File: config.mk
export PLATFORM = ihp-sg13g2
export DESIGN_NAME = spi_slave_rx
export DESIGN_NICKNAME = d
export VERILOG_FILES = /design/src/rtl/spi_pkg.sv /design/src/rtl/spi_sync.sv /design/src/rtl/spi_slave_rx.sv
export SDC_FILE = /design/constraint.sdc
export NUM_CORES = 1
export LEC_CHECK = 0
export BUFFER_PORTS_ARGS = -buffer_cell sg13g2_buf_2
export CAP_MARGIN = 10
export CORE_MARGIN = 24
export CORE_UTILIZATION = 57
export DETAILED_ROUTE_END_ITERATION = 8
export GPL_TIMING_DRIVEN = 0
export PLACE_DENSITY = 0.8
export SLEW_MARGIN = 20
export SYNTH_ARGS = -nofsm -noshare
export SYNTH_HDL_FRONTEND = slang
export SYNTH_HIERARCHICAL = 1
export SYNTH_SLANG_ARGS = --single-unit
export TNS_END_PERCENT = 30
File: constraint.sdc
create_clock -name clk -period 1.4 [get_ports clk]
set_clock_uncertainty 0.2 [all_clocks]
set_input_delay 0.07 -clock clk [delete_from_list [all_inputs] [get_ports clk]]
set_output_delay 0.07 -clock clk [all_outputs]
set_load 0.02 [all_outputs]
File: src/rtl/spi_pkg.sv
// Shared types and defaults for the SPI frame receiver.
package spi_pkg;

    typedef enum logic [1:0] {
        IDLE  = 2'b00,
        SHIFT = 2'b01,
        HOLD  = 2'b10
    } spi_state_t;

    localparam int SPI_DATA_W      = 12;
    localparam int SPI_SYNC_STAGES = 2;

endpackage

File: src/rtl/spi_sync.sv
// N-flop single-bit synchronizer with a configurable reset value.
module spi_sync #(
    parameter int   N       = 2,
    parameter logic RST_VAL = 1'b0
) (
    input  logic clk,
    input  logic rst,
    input  logic d,
    output logic q
);

    logic [N-1:0] r_sync;

    // Shift the asynchronous input through the flop chain.
    always_ff @(posedge clk) begin
        if (!rst) begin
            r_sync <= {N{RST_VAL}};
        end else begin
            r_sync <= {r_sync[N-2:0], d};
        end
    end

    assign q = r_sync[N-1];

endmodule

File: src/rtl/spi_slave_rx.sv
// SPI slave receiver: LSB-first DATA_W-bit frames with valid/ready output.
// Define SPI_RX_FRAME_ERR_EN to add the frame_err abort pulse output.
module spi_slave_rx
    import spi_pkg::*;
#(
    parameter int DATA_W      = SPI_DATA_W,
    parameter int SYNC_STAGES = SPI_SYNC_STAGES
) (
    input  logic              clk,
    input  logic              rst,
    input  logic              sclk,
    input  logic              cs,
    input  logic              mosi,
    output logic [DATA_W-1:0] dout,
    output logic              dout_valid,
    input  logic              dout_ready,
    output logic              overrun
`ifdef SPI_RX_FRAME_ERR_EN
    ,
    output logic              frame_err
`endif
);

    localparam int CNT_W = $clog2(DATA_W + 1);
    localparam int FL_W  = $clog2(SYNC_STAGES + 1);

    logic w_sclk_sync;
    logic w_cs_sync;
    logic w_mosi_sync;
    logic w_sample;
    logic w_cs_fall;

    logic              r_sclk_prev;
    logic              r_cs_prev;
    logic [FL_W-1:0]   r_flush;
    spi_state_t        r_state;
    logic [CNT_W-1:0]  r_cnt;
    logic [DATA_W-1:0] r_shift;
    logic              r_done;
    logic [DATA_W-1:0] r_dout;
    logic              r_valid;
    logic              r_overrun;
`ifdef SPI_RX_FRAME_ERR_EN
    logic              r_frame_err;
`endif

    spi_sync #(.N(SYNC_STAGES), .RST_VAL(1'b0)) u_sync_sclk (
        .clk(clk), .rst(rst), .d(sclk), .q(w_sclk_sync)
    );
    spi_sync #(.N(SYNC_STAGES), .RST_VAL(1'b1)) u_sync_cs (
        .clk(clk), .rst(rst), .d(cs), .q(w_cs_sync)
    );
    spi_sync #(.N(SYNC_STAGES), .RST_VAL(1'b0)) u_sync_mosi (
        .clk(clk), .rst(rst), .d(mosi), .q(w_mosi_sync)
    );

    assign w_sample  = w_sclk_sync & ~r_sclk_prev & ~w_cs_sync;
    assign w_cs_fall = r_cs_prev & ~w_cs_sync;

    // Edge-detect history; the cs history is held low until the reset value
    // of the cs synchronizer has drained, so a frame already in flight at
    // reset release never looks like a fresh cs fall.
    always_ff @(posedge clk) begin
        if (!rst) begin
            r_sclk_prev <= 1'b0;
            r_cs_prev   <= 1'b0;
            r_flush     <= FL_W'(SYNC_STAGES);
        end else begin
            r_sclk_prev <= w_sclk_sync;
            if (r_flush != {FL_W{1'b0}}) begin
                r_flush   <= r_flush - FL_W'(1);
                r_cs_prev <= 1'b0;
            end else begin
                r_cs_prev <= w_cs_sync;
            end
        end
    end

    // Frame FSM with bit counter and LSB-first shift register.
    always_ff @(posedge clk) begin
        if (!rst) begin
            r_state <= IDLE;
            r_cnt   <= {CNT_W{1'b0}};
            r_shift <= {DATA_W{1'b0}};
            r_done  <= 1'b0;
`ifdef SPI_RX_FRAME_ERR_EN
            r_frame_err <= 1'b0;
`endif
        end else begin
            r_done <= 1'b0;
`ifdef SPI_RX_FRAME_ERR_EN
            r_frame_err <= 1'b0;
`endif
            case (r_state)
                IDLE: begin
                    if (w_cs_fall) begin
                        r_state <= SHIFT;
                        r_cnt   <= {CNT_W{1'b0}};
                    end
                end
                SHIFT: begin
                    if (w_cs_sync) begin
                        r_state <= IDLE;
`ifdef SPI_RX_FRAME_ERR_EN
                        r_frame_err <= 1'b1;
`endif
                    end else if (w_sample) begin
                        r_shift <= {w_mosi_sync, r_shift[DATA_W-1:1]};
                        r_cnt   <= r_cnt + CNT_W'(1);
                        if (r_cnt == CNT_W'(DATA_W - 1)) begin
                            r_state <= HOLD;
                            r_done  <= 1'b1;
                        end
                    end
                end
                HOLD: begin
                    if (w_cs_sync) begin
                        r_state <= IDLE;
                    end
                end
                default: begin
                    r_state <= IDLE;
                end
            endcase
        end
    end

    // Output holding register: load, handshake and sticky overrun.
    always_ff @(posedge clk) begin
        if (!rst) begin
            r_dout    <= {DATA_W{1'b0}};
            r_valid   <= 1'b0;
            r_overrun <= 1'b0;
        end else begin
            if (r_done) begin
                if (!r_valid || dout_ready) begin
                    r_dout  <= r_shift;
                    r_valid <= 1'b1;
                end else begin
                    r_overrun <= 1'b1;
                end
            end else if (r_valid && dout_ready) begin
                r_valid <= 1'b0;
            end
        end
    end

    assign dout       = r_dout;
    assign dout_valid = r_valid;
    assign overrun    = r_overrun;
`ifdef SPI_RX_FRAME_ERR_EN
    assign frame_err  = r_frame_err;
`endif

endmodule

==> impl_metrics.tcl, run 1 <==
set metrics [dict create \
    combinationalPowerShare 0.027 \
    timing_worst_slew_pin_value_ps 188 \
    irDropWorstVdd_mv 4.29 \
    routedWlPerCell_microns 21.3 \
    cellInternalPower_uw 1940 \
    fp.dieH_microns 125 \
    yosys.cell_types.count 22 \
    synth.yosys.warnings 6 \
    max_freq_mhz 743 \
    synthSimpleGateAreaFrac 0.190 \
    power_leakage_uw 0.104 \
    drt-vias-per-instance 5.27 \
    power.share.clock 0.228 \
    global_route.overflow_total 0 \
    sw_frac_of_total 0.136 \
    synth_comb_area_leader "simple AND/OR/NAND/NOR gates" \
    worstHoldPathType "flop to flop" \
    critical_path.max_fanout 8 \
    clk_path_buf_depth 2 \
    detail_route.iter0.violations 110 \
    rows 19 \
    placeableCoreArea_sq_um 5480 \
    htree_num_levels 3 \
    die_width_microns 125 \
    die_area_sq_um 15500 \
    first_global_vias 1431 \
    global_route.usage.metal2 0.138 \
    top_ports 20 \
    synth.yosys.seq_area_share 0.630 \
    router_iterations_before_antenna_repair 4 \
    synth_cells 169 \
    mappedNetlistArea_sq_um 3350 \
    netlist_top_cells_area "sg13g2_dfrbpq_1 (63%), sg13g2_mux2_1 (7.0%), sg13g2_a21oi_1 (5.2%), sg13g2_and2_1 (5.2%), sg13g2_nand2b_1 (4.3%)" \
    timing.final.hold_violations 0 \
    timing.setup.critical_path_class "flop to flop" \
    startpoint_type "flop" \
    antenna_cells_inserted 0 \
    grt.total_usage 0.0513 \
    clock_tree.root_cell "sg13g2_buf_4" \
    clkTransAtPathRegs_ps 40 \
    synth.area.mux_share 0.0705 \
    drv_fanout 0 \
    hpwl_microns 3950 \
    leading_cell_type_by_number_of_instances_after_synthesis "sg13g2_dfrbpq_1" \
    power.density_nw_per_um2 527 \
    cp_data_required_time_ps 1280 \
    grt_setup_unrepaired "yes" \
    route.antenna.remaining_nets 0 \
    number_of_nets_in_the_final_layout 263 \
    max-slew-margin-rel 0.925 \
    drive_above_1_share 0.154 \
    tapcell.inserted 0 \
    p_switching_uw 304 \
    finalMaxSlewViolations 0 \
    run_status "completed" \
    detail_route.drc_violations 0 \
    netlist.area_leader.share 0.630 \
    grt_max_degree 9 \
    finalCriticalPeriod_ps 1350 \
    syn2layout_area_growth_pct 27.1 \
    grt_antenna_before_repair 0 \
    globalRoute.busiestLayer "Metal2" \
    setup.worst_path.end_class "flop" \
    globalplace.congestion 0.490 \
    route.final.wire_length_microns 5540 \
    cts_inserted_buffers 9 \
    post_synth_most_frequent_cells "sg13g2_dfrbpq_1 (43), sg13g2_a21oi_1 (19), sg13g2_and2_1 (19)" \
    synth_xor_area_frac 0 \
    finalPower_uw 2240 \
    post-route-period-util 0.961 \
    metal3_usage 0.0736 \
    finalSetupViolations 0 \
    clock_tree_from_tritoncts "built" \
    synth_compound_area_frac 0.0727 \
    ys_seq_elements 43 \
    arrival_ps 1230 \
    p_seq_frac 0.745 \
    clock_sink_count 43 \
    grt_first_pass_wirelength_microns 8900 \
    initial_core_util 0.610 \
    num_vias 1370 \
    cap_viol_max_count 0 \
    synth-main-ff-cell "sg13g2_dfrbpq_1" \
    finalSetupTns_ps 0 \
    io_buffers 19 \
    grt_util_metal4 0.00148 \
    worst_slack_on_hold_paths_ps 65.5 \
    synth_top_cell_by_area "sg13g2_dfrbpq_1" \
    clkLatencyLatePin_ps 220 \
    syn_area_per_cell_sq_um 19.8 \
]
## critical path: stages, from the launching register on
cell and delay [ps]:
sg13g2_dfrbpq_2 200, sg13g2_nand2b_2 130, sg13g2_nor4_2 180, sg13g2_buf_2 150, sg13g2_buf_2 110, sg13g2_buf_8 90
sg13g2_nand2_1 60, sg13g2_a21oi_1 90
## layout make-up
class,instances,area [sq um]
inverter,7,38.1
timing repair buffer,39,455
fill,216,1230
sequential,43,2110
clock buffer,9,131
clock inverter,5,27.2
multi-input combinational,108,1120
tie,43,312
buffer,6,63.5
## layout by cell type, fill, tap and decap left out
master | netlist | layout
sg13g2_buf_1 | 4 | 10
sg13g2_buf_8 | 0 | 2
sg13g2_buf_4 | 0 | 10
sg13g2_nor3_1 | 3 | 3
sg13g2_dfrbpq_1 | 43 | 41
sg13g2_a21oi_1 | 19 | 19
sg13g2_inv_1 | 7 | 12
sg13g2_nand2b_1 | 16 | 16
sg13g2_nand3b_1 | 2 | 2
sg13g2_nand2b_2 | 1 | 1
sg13g2_nor4_1 | 1 | 1
sg13g2_nor4_2 | 1 | 1
sg13g2_nor2_1 | 5 | 5
sg13g2_buf_16 | 0 | 1
sg13g2_nand4_1 | 2 | 2
sg13g2_or2_1 | 2 | 2
sg13g2_tiehi | 4 | 43
sg13g2_and4_1 | 2 | 2
sg13g2_o21ai_1 | 5 | 5
sg13g2_nor2b_1 | 3 | 3
sg13g2_buf_2 | 3 | 23
sg13g2_nand2_1 | 12 | 12
sg13g2_and2_1 | 19 | 19
sg13g2_mux2_1 | 13 | 13
sg13g2_a21o_1 | 2 | 2
sg13g2_dlygate4sd3_1 | 0 | 8
sg13g2_dfrbpq_2 | 0 | 2
## flip-flops by register name, summed over array words and instances (netlist names)
name and count:
r_shift 12, r_cnt 4, r_state 2, u_sync_sclk/r_sync 2, r_done 1, r_cs_prev 1, r_sclk_prev 1, u_sync_mosi/r_sync 2
r_flush 2, u_sync_cs/r_sync 2, dout_valid 1, dout 12, overrun 1
## worst paths after layout
path | start | end | slack (ps) | cells after the start
worst max-delay path | r_state[1] | r_shift[10] | 50 | 7
worst min register to register | u_sync_mosi/r_sync[0] | u_sync_mosi/r_sync[1] | 70 | 1
worst max register to register | r_state[1] | r_shift[10] | 50 | 7
worst min-delay path | u_sync_mosi/r_sync[0] | u_sync_mosi/r_sync[1] | 70 | 1
## power by group through the flow
stage | Combinational, uW | Clock (uW) | Sequential (uW)
final | 60.9 | 511 | 1670
after global routing | 68.6 | 583 | 1670
after CTS | 56.6 | 522 | 1670
after detailed placement | 43.2 | 0 | 1690
after global placement | 39.3 | 0 | 1690
after floorplan | 28.9 | 0 | 1690
## logic make-up (layout without fill, tap and decap cells)
family	count (synthesis)	count (layout)
other	4	43
flip-flops	43	43
AND/OR/NAND/NOR	69	69
multiplexers	13	13
AO/OA/AOI/OAI	26	26
buffers and inverters	14	66
## through the flow
stage / util / instance area, sq um / setup slack, ps / cells
floorplan: - / 3630 / 194 / 208
global placement: 0.693 / 3800 / -22.0 / 227
detailed placement: 0.703 / 3850 / -138 / 234
CTS: 0.760 / 4160 / -13.5 / 258
global route: 0.776 / 4250 / -12.6 / 260
finish: 0.776 / 4250 / 54.9 / 260
## routing by layer
layer	vias to the layer above	routed length, microns
Metal5	-	0
Metal4	0	120
Metal3	31	2220
Metal2	609	3210
Metal1	730	-
## timing repair
item,4_1_cts,5_1_grt
setup endpoints to repair,21,22
hold buffers,8,0
pin swaps,0,3
cloned,0,0
hold endpoints to repair,8,0
resized for setup,5,10
setup buffers,2,3
Power figures use the tool's default switching activity.
==> inputs of run 2 (changes only) <==
- ABC_AREA: default -> 1
- CORE_ASPECT_RATIO: default -> 1.75
- CORE_UTILIZATION: 57 -> 45
- PLACE_DENSITY: 0.8 -> 0.65
==> impl_metrics.tcl, run 2 <==
set metrics [dict create \
    drt-vias-per-instance 4.96 \
    netlist_top_cells_area "sg13g2_dfrbpq_1 (61%), sg13g2_a21oi_1 (7.9%), sg13g2_o21ai_1 (6.8%), sg13g2_inv_1 (5.8%), sg13g2_nand2_1 (2.9%)" \
    grt_first_pass_wirelength_microns 9220 \
    htree_num_levels 3 \
    route.antenna.remaining_nets 0 \
    clock_tree.root_cell "sg13g2_buf_4" \
    cap_viol_max_count 0 \
    irDropWorstVdd_mv 2.60 \
    clkLatencyLatePin_ps 230 \
    mappedNetlistArea_sq_um 3460 \
    synth-main-ff-cell "sg13g2_dfrbpq_1" \
    drv_fanout 0 \
    worst_slack_on_hold_paths_ps 8.06 \
    finalCriticalPeriod_ps 1310 \
    yosys.cell_types.count 24 \
    grt.total_usage 0.0464 \
    postLayoutCoreUtil 0.583 \
    tapcell.inserted 0 \
    hpwl_microns 4280 \
    syn2layout_area_growth_pct 26.5 \
    power.density_nw_per_um2 519 \
    leading_cell_type_by_number_of_instances_after_synthesis "sg13g2_dfrbpq_1" \
    number_of_nets_in_the_final_layout 301 \
    arrival_ps 1220 \
    netlist.area_leader.share 0.608 \
    clkTransAtPathRegs_ps 40 \
    worstHoldPathType "input port to flop" \
    timing_worst_slew_pin_value_ps 200 \
    cp_data_required_time_ps 1310 \
    grt_setup_unrepaired "no" \
    first_global_vias 1474 \
    layout.cells.most_common_list "sg13g2_tiehi (43), sg13g2_inv_1 (42), sg13g2_dfrbpq_1 (40)" \
    die_area_sq_um 18700 \
    io_buffers 19 \
    finalPower_uw 2270 \
    startpoint_type "flop" \
    post_synth_most_frequent_cells "sg13g2_dfrbpq_1 (43), sg13g2_inv_1 (37), sg13g2_a21oi_1 (30)" \
    router_iterations_before_antenna_repair 4 \
    synth_cells 203 \
    placeableCoreArea_sq_um 7510 \
    max-slew-margin-rel 0.920 \
    post-route-period-util 0.934 \
    critical_path.max_fanout 8 \
    clock_sink_count 43 \
    finalSetupViolations 0 \
    initial_core_util 0.461 \
    antenna_cells_inserted 0 \
    global_route.overflow_total 0 \
    ys_seq_elements 43 \
    finalMaxSlewViolations 0 \
    run_status "completed" \
    finalSetupTns_ps 0 \
    top_ports 20 \
    drive_above_1_share 0.185 \
    detail_route.iter0.violations 69 \
    cts_inserted_buffers 9 \
    routedWlPerCell_microns 18.7 \
    synth.yosys.seq_area_share 0.608 \
    route.final.wire_length_microns 5580 \
    power_leakage_uw 0.213 \
    synth.yosys.warnings 6 \
    post_route_setup_slack_ps 91.8 \
    clk_path_buf_depth 2 \
    synth_top_cell_by_area "sg13g2_dfrbpq_1" \
    grt_max_degree 9 \
    layout.cells.most_common "sg13g2_tiehi" \
    timing.setup.critical_path_class "flop to flop" \
    num_vias 1479 \
    max_freq_mhz 764 \
    setup.worst_path.end_class "flop" \
    dp_slack_ps -147 \
    rows 30 \
    timing.final.hold_violations 0 \
    clock_tree_from_tritoncts "built" \
    globalplace.congestion 0.451 \
    syn_area_per_cell_sq_um 17.1 \
    detail_route.drc_violations 0 \
    grt_antenna_before_repair 0 \
    die_width_microns 114 \
    fp.dieH_microns 164 \
]
-- run 2: cell count changes in the layout (fill, tap and decap cells not counted), sizes merged, moves of 3 or more --
cell         change
a21oi           +11
and2            -19
dlygate4sd3      +5
inv             +35
mux2            -13
nand2           +11
nand2b          -15
nand3            +5
nor2             +3
o21ai           +21
-- run 2: stage by stage --
| step | cells | cell area, sq um |
|---|---|---|
| 2_1_floorplan | 242 | 3740 |
| 3_3_place_gp | 261 | 3920 |
| 3_5_place_dp | 270 | 3980 |
| 4_1_cts | 298 | 4370 |
| 5_1_grt | 298 | 4380 |
| 6_report | 298 | 4380 |
-- run 2: logic make-up after synthesis --
kind of cell	synth area share
simple gates	0.123
buf+inv	0.106
compound gates	0.150
xor+xnor	0.00419
flops	0.608
other cells	0.00839
-- run 2: routing by layer --
layer,vias up,track usage,routed length [microns]
Metal3,38,0.0555,1880
Metal5,-,0,0
Metal1,821,-,-
Metal4,0,0.00179,195
Metal2,620,0.138,3510
-- run 2: area by class of cell --
type                            instances  area, sq um
Buffer                                  8          125
Clock buffer                            9          131
Clock inverter                          5         27.2
Fill cell                             428         3130
Inverter                               42          241
Multi-Input combinational cell        106          963
Sequential cell                        43         2110
Tie cell                               43          312
Timing Repair Buffer                   42          466
-- run 2: worst paths after layout --
path / cells past startpoint / slack [ps] / startpoint / to
worst max-delay path: 8 / 90 / r_state[1] / r_shift[10]
worst min-delay path: 4 / 8 / rst / r_shift[4]
worst max register to register: 8 / 90 / r_state[1] / r_shift[10]
worst min register to register: 2 / 70 / u_sync_sclk/r_sync[1] / r_sclk_prev
-- run 2: worst max-delay path, stage by stage, from the launching register on --
cell             delay, ps
sg13g2_dfrbpq_2        210
sg13g2_nor3_2          130
sg13g2_nand2_2          70
sg13g2_buf_8            90
sg13g2_buf_4           110
sg13g2_buf_16           90
sg13g2_buf_2           120
sg13g2_o21ai_1         120
sg13g2_a21oi_1          50
-- run 2: timing repair --
item,4_1_cts,5_1_grt
hold buffers,13,0
setup buffers,1,0
pin swaps,1,2
endpoints found under the hold margin,10,0
gates cloned,0,0
gates resized for setup,3,4
setup endpoints to repair,11,6
-- run 2: report_power, final --
part / internal (uW) / switching (uW) / total (uW)
Clock: 247 / 276 / 523
Combinational: 35.2 / 43.1 / 78.3
Sequential: 1670 / 5.09 / 1670
==> inputs of run 3 (changes only) <==
- clock period: 1.4 -> 1.3 ns (I/O delays scaled with it)
==> impl_metrics.tcl, run 3 (synthesized netlist as in run 2, its figures left out) <==
set metrics [dict create \
    detail_route.drc_violations 0 \
    top_ports 20 \
    grt_max_degree 9 \
    finalCriticalPeriod_ps 1220 \
    clock_tree_from_tritoncts "built" \
    placeableCoreArea_sq_um 7510 \
    setup.worst_path.end_class "flop" \
    drt-vias-per-instance 4.89 \
    run_status "completed" \
    power.density_nw_per_um2 551 \
    die_area_sq_um 18700 \
    cap_viol_max_count 0 \
    detail_route.iter0.violations 62 \
    routedWlPerCell_microns 18.6 \
    global_route.overflow_total 0 \
    post-route-period-util 0.936 \
    dp_slack_ps -247 \
    syn2layout_area_growth_pct 28.1 \
    layout.cells.most_common "sg13g2_tiehi" \
    globalplace.congestion 0.451 \
    layout.cells.most_common_list "sg13g2_tiehi (43), sg13g2_inv_1 (42), sg13g2_dfrbpq_1 (40)" \
    clkTransAtPathRegs_ps 40 \
    rows 30 \
    startpoint_type "flop" \
    die_width_microns 114 \
    arrival_ps 1130 \
    max-slew-margin-rel 0.922 \
    first_global_vias 1479 \
    fp.dieH_microns 164 \
    hpwl_microns 4280 \
    finalPower_uw 2450 \
    post_route_setup_slack_ps 82.6 \
    grt_antenna_before_repair 0 \
    grt_util_metal4 0.00179 \
    grt_first_pass_wirelength_microns 9250 \
    route.antenna.remaining_nets 0 \
    irDropWorstVdd_mv 2.82 \
    drv_fanout 0 \
    drive_above_1_share 0.189 \
    cts_inserted_buffers 9 \
    max_freq_mhz 821 \
    metal3_usage 0.0555 \
    clock_tree.root_cell "sg13g2_buf_4" \
    route.final.wire_length_microns 5590 \
    grt.total_usage 0.0465 \
    clkLatencyLatePin_ps 230 \
    finalMaxSlewViolations 0 \
    worstHoldPathType "flop to flop" \
    timing.setup.critical_path_class "flop to flop" \
    critical_path.max_fanout 8 \
    num_vias 1473 \
    initial_core_util 0.461 \
    clk_path_buf_depth 2 \
    io_buffers 19 \
    global_route.usage.metal2 0.139 \
    grt_setup_unrepaired "no" \
    cp_data_required_time_ps 1210 \
    power_leakage_uw 0.210 \
    number_of_nets_in_the_final_layout 304 \
    register_to_register_setup_slack_ps 80 \
    worst_slack_on_hold_paths_ps 77.7 \
    timing_worst_slew_pin_value_ps 195 \
    globalRoute.busiestLayer "Metal2" \
    clock_sink_count 43 \
    router_iterations_before_antenna_repair 4 \
    n_fill_cell 425 \
    timing.final.hold_violations 0 \
    tapcell.inserted 0 \
    antenna_cells_inserted 0 \
    finalSetupViolations 0 \
    htree_num_levels 3 \
]
-- run 3: path summary, 6_finish.rpt --
path / endpoint / depth (start not counted) / startpoint
setup reg to reg: r_shift[10] / 8 / r_state[1]
hold reg to reg: r_sclk_prev / 2 / u_sync_sclk/r_sync[1]
hold / removal: r_sclk_prev / 2 / u_sync_sclk/r_sync[1]
setup / recovery: r_shift[10] / 8 / r_state[1]
-- run 3: cell type report --
type | count | area [sq um] | area share
flip-flops and latches | 43 | 2110 | 0.476
multi-input cells | 106 | 963 | 0.217
repair buffers | 45 | 523 | 0.118
tie cells | 43 | 312 | 0.0704
inverters | 42 | 241 | 0.0544
clock buffers | 9 | 131 | 0.0295
plain buffers | 8 | 125 | 0.0282
clock inverters | 5 | 27.2 | 0.00614
-- run 3: repair_timing --
item | in CTS | in global routing
setup buffers | 1 | 2
endpoints found under the setup margin | 15 | 14
hold buffers | 14 | 0
gates cloned | 0 | 0
endpoints found under the hold margin | 10 | 0
resized for setup | 7 | 6
pin swaps | 2 | 3
-- run 3: through the flow --
stage                util  setup TNS (ps)  cell area, sq um  cells
global route        0.590               0              4430    301
finish              0.590               0              4430    301
floorplan               -               0              3740    242
CTS                 0.586               0              4400    299
detailed placement  0.530           -2400              3980    270
global placement    0.521               0              3920    261
-- run 3: worst max-delay path, cell delays in order (launching register included) --
cell and delay, ps:
sg13g2_dfrbpq_2 210, sg13g2_nor3_2 130, sg13g2_nand2_2 80, sg13g2_buf_8 90
sg13g2_buf_8 90, sg13g2_buf_16 80, sg13g2_buf_8 80, sg13g2_o21ai_1 100
sg13g2_a21oi_1 50
-- run 3: report_power, final --
group | total (uW) | internal, uW | switching, uW
sequential | 1800 | 1790 | 5.50
combinational | 85.6 | 39.0 | 46.5
clock | 560 | 266 | 294
-- run 3: layer usage --
metal / routed length (microns) / vias up
Metal2: 3540 / 609
Metal5: 0 / -
Metal4: 171 / 0
Metal3: 1880 / 38
Metal1: - / 826
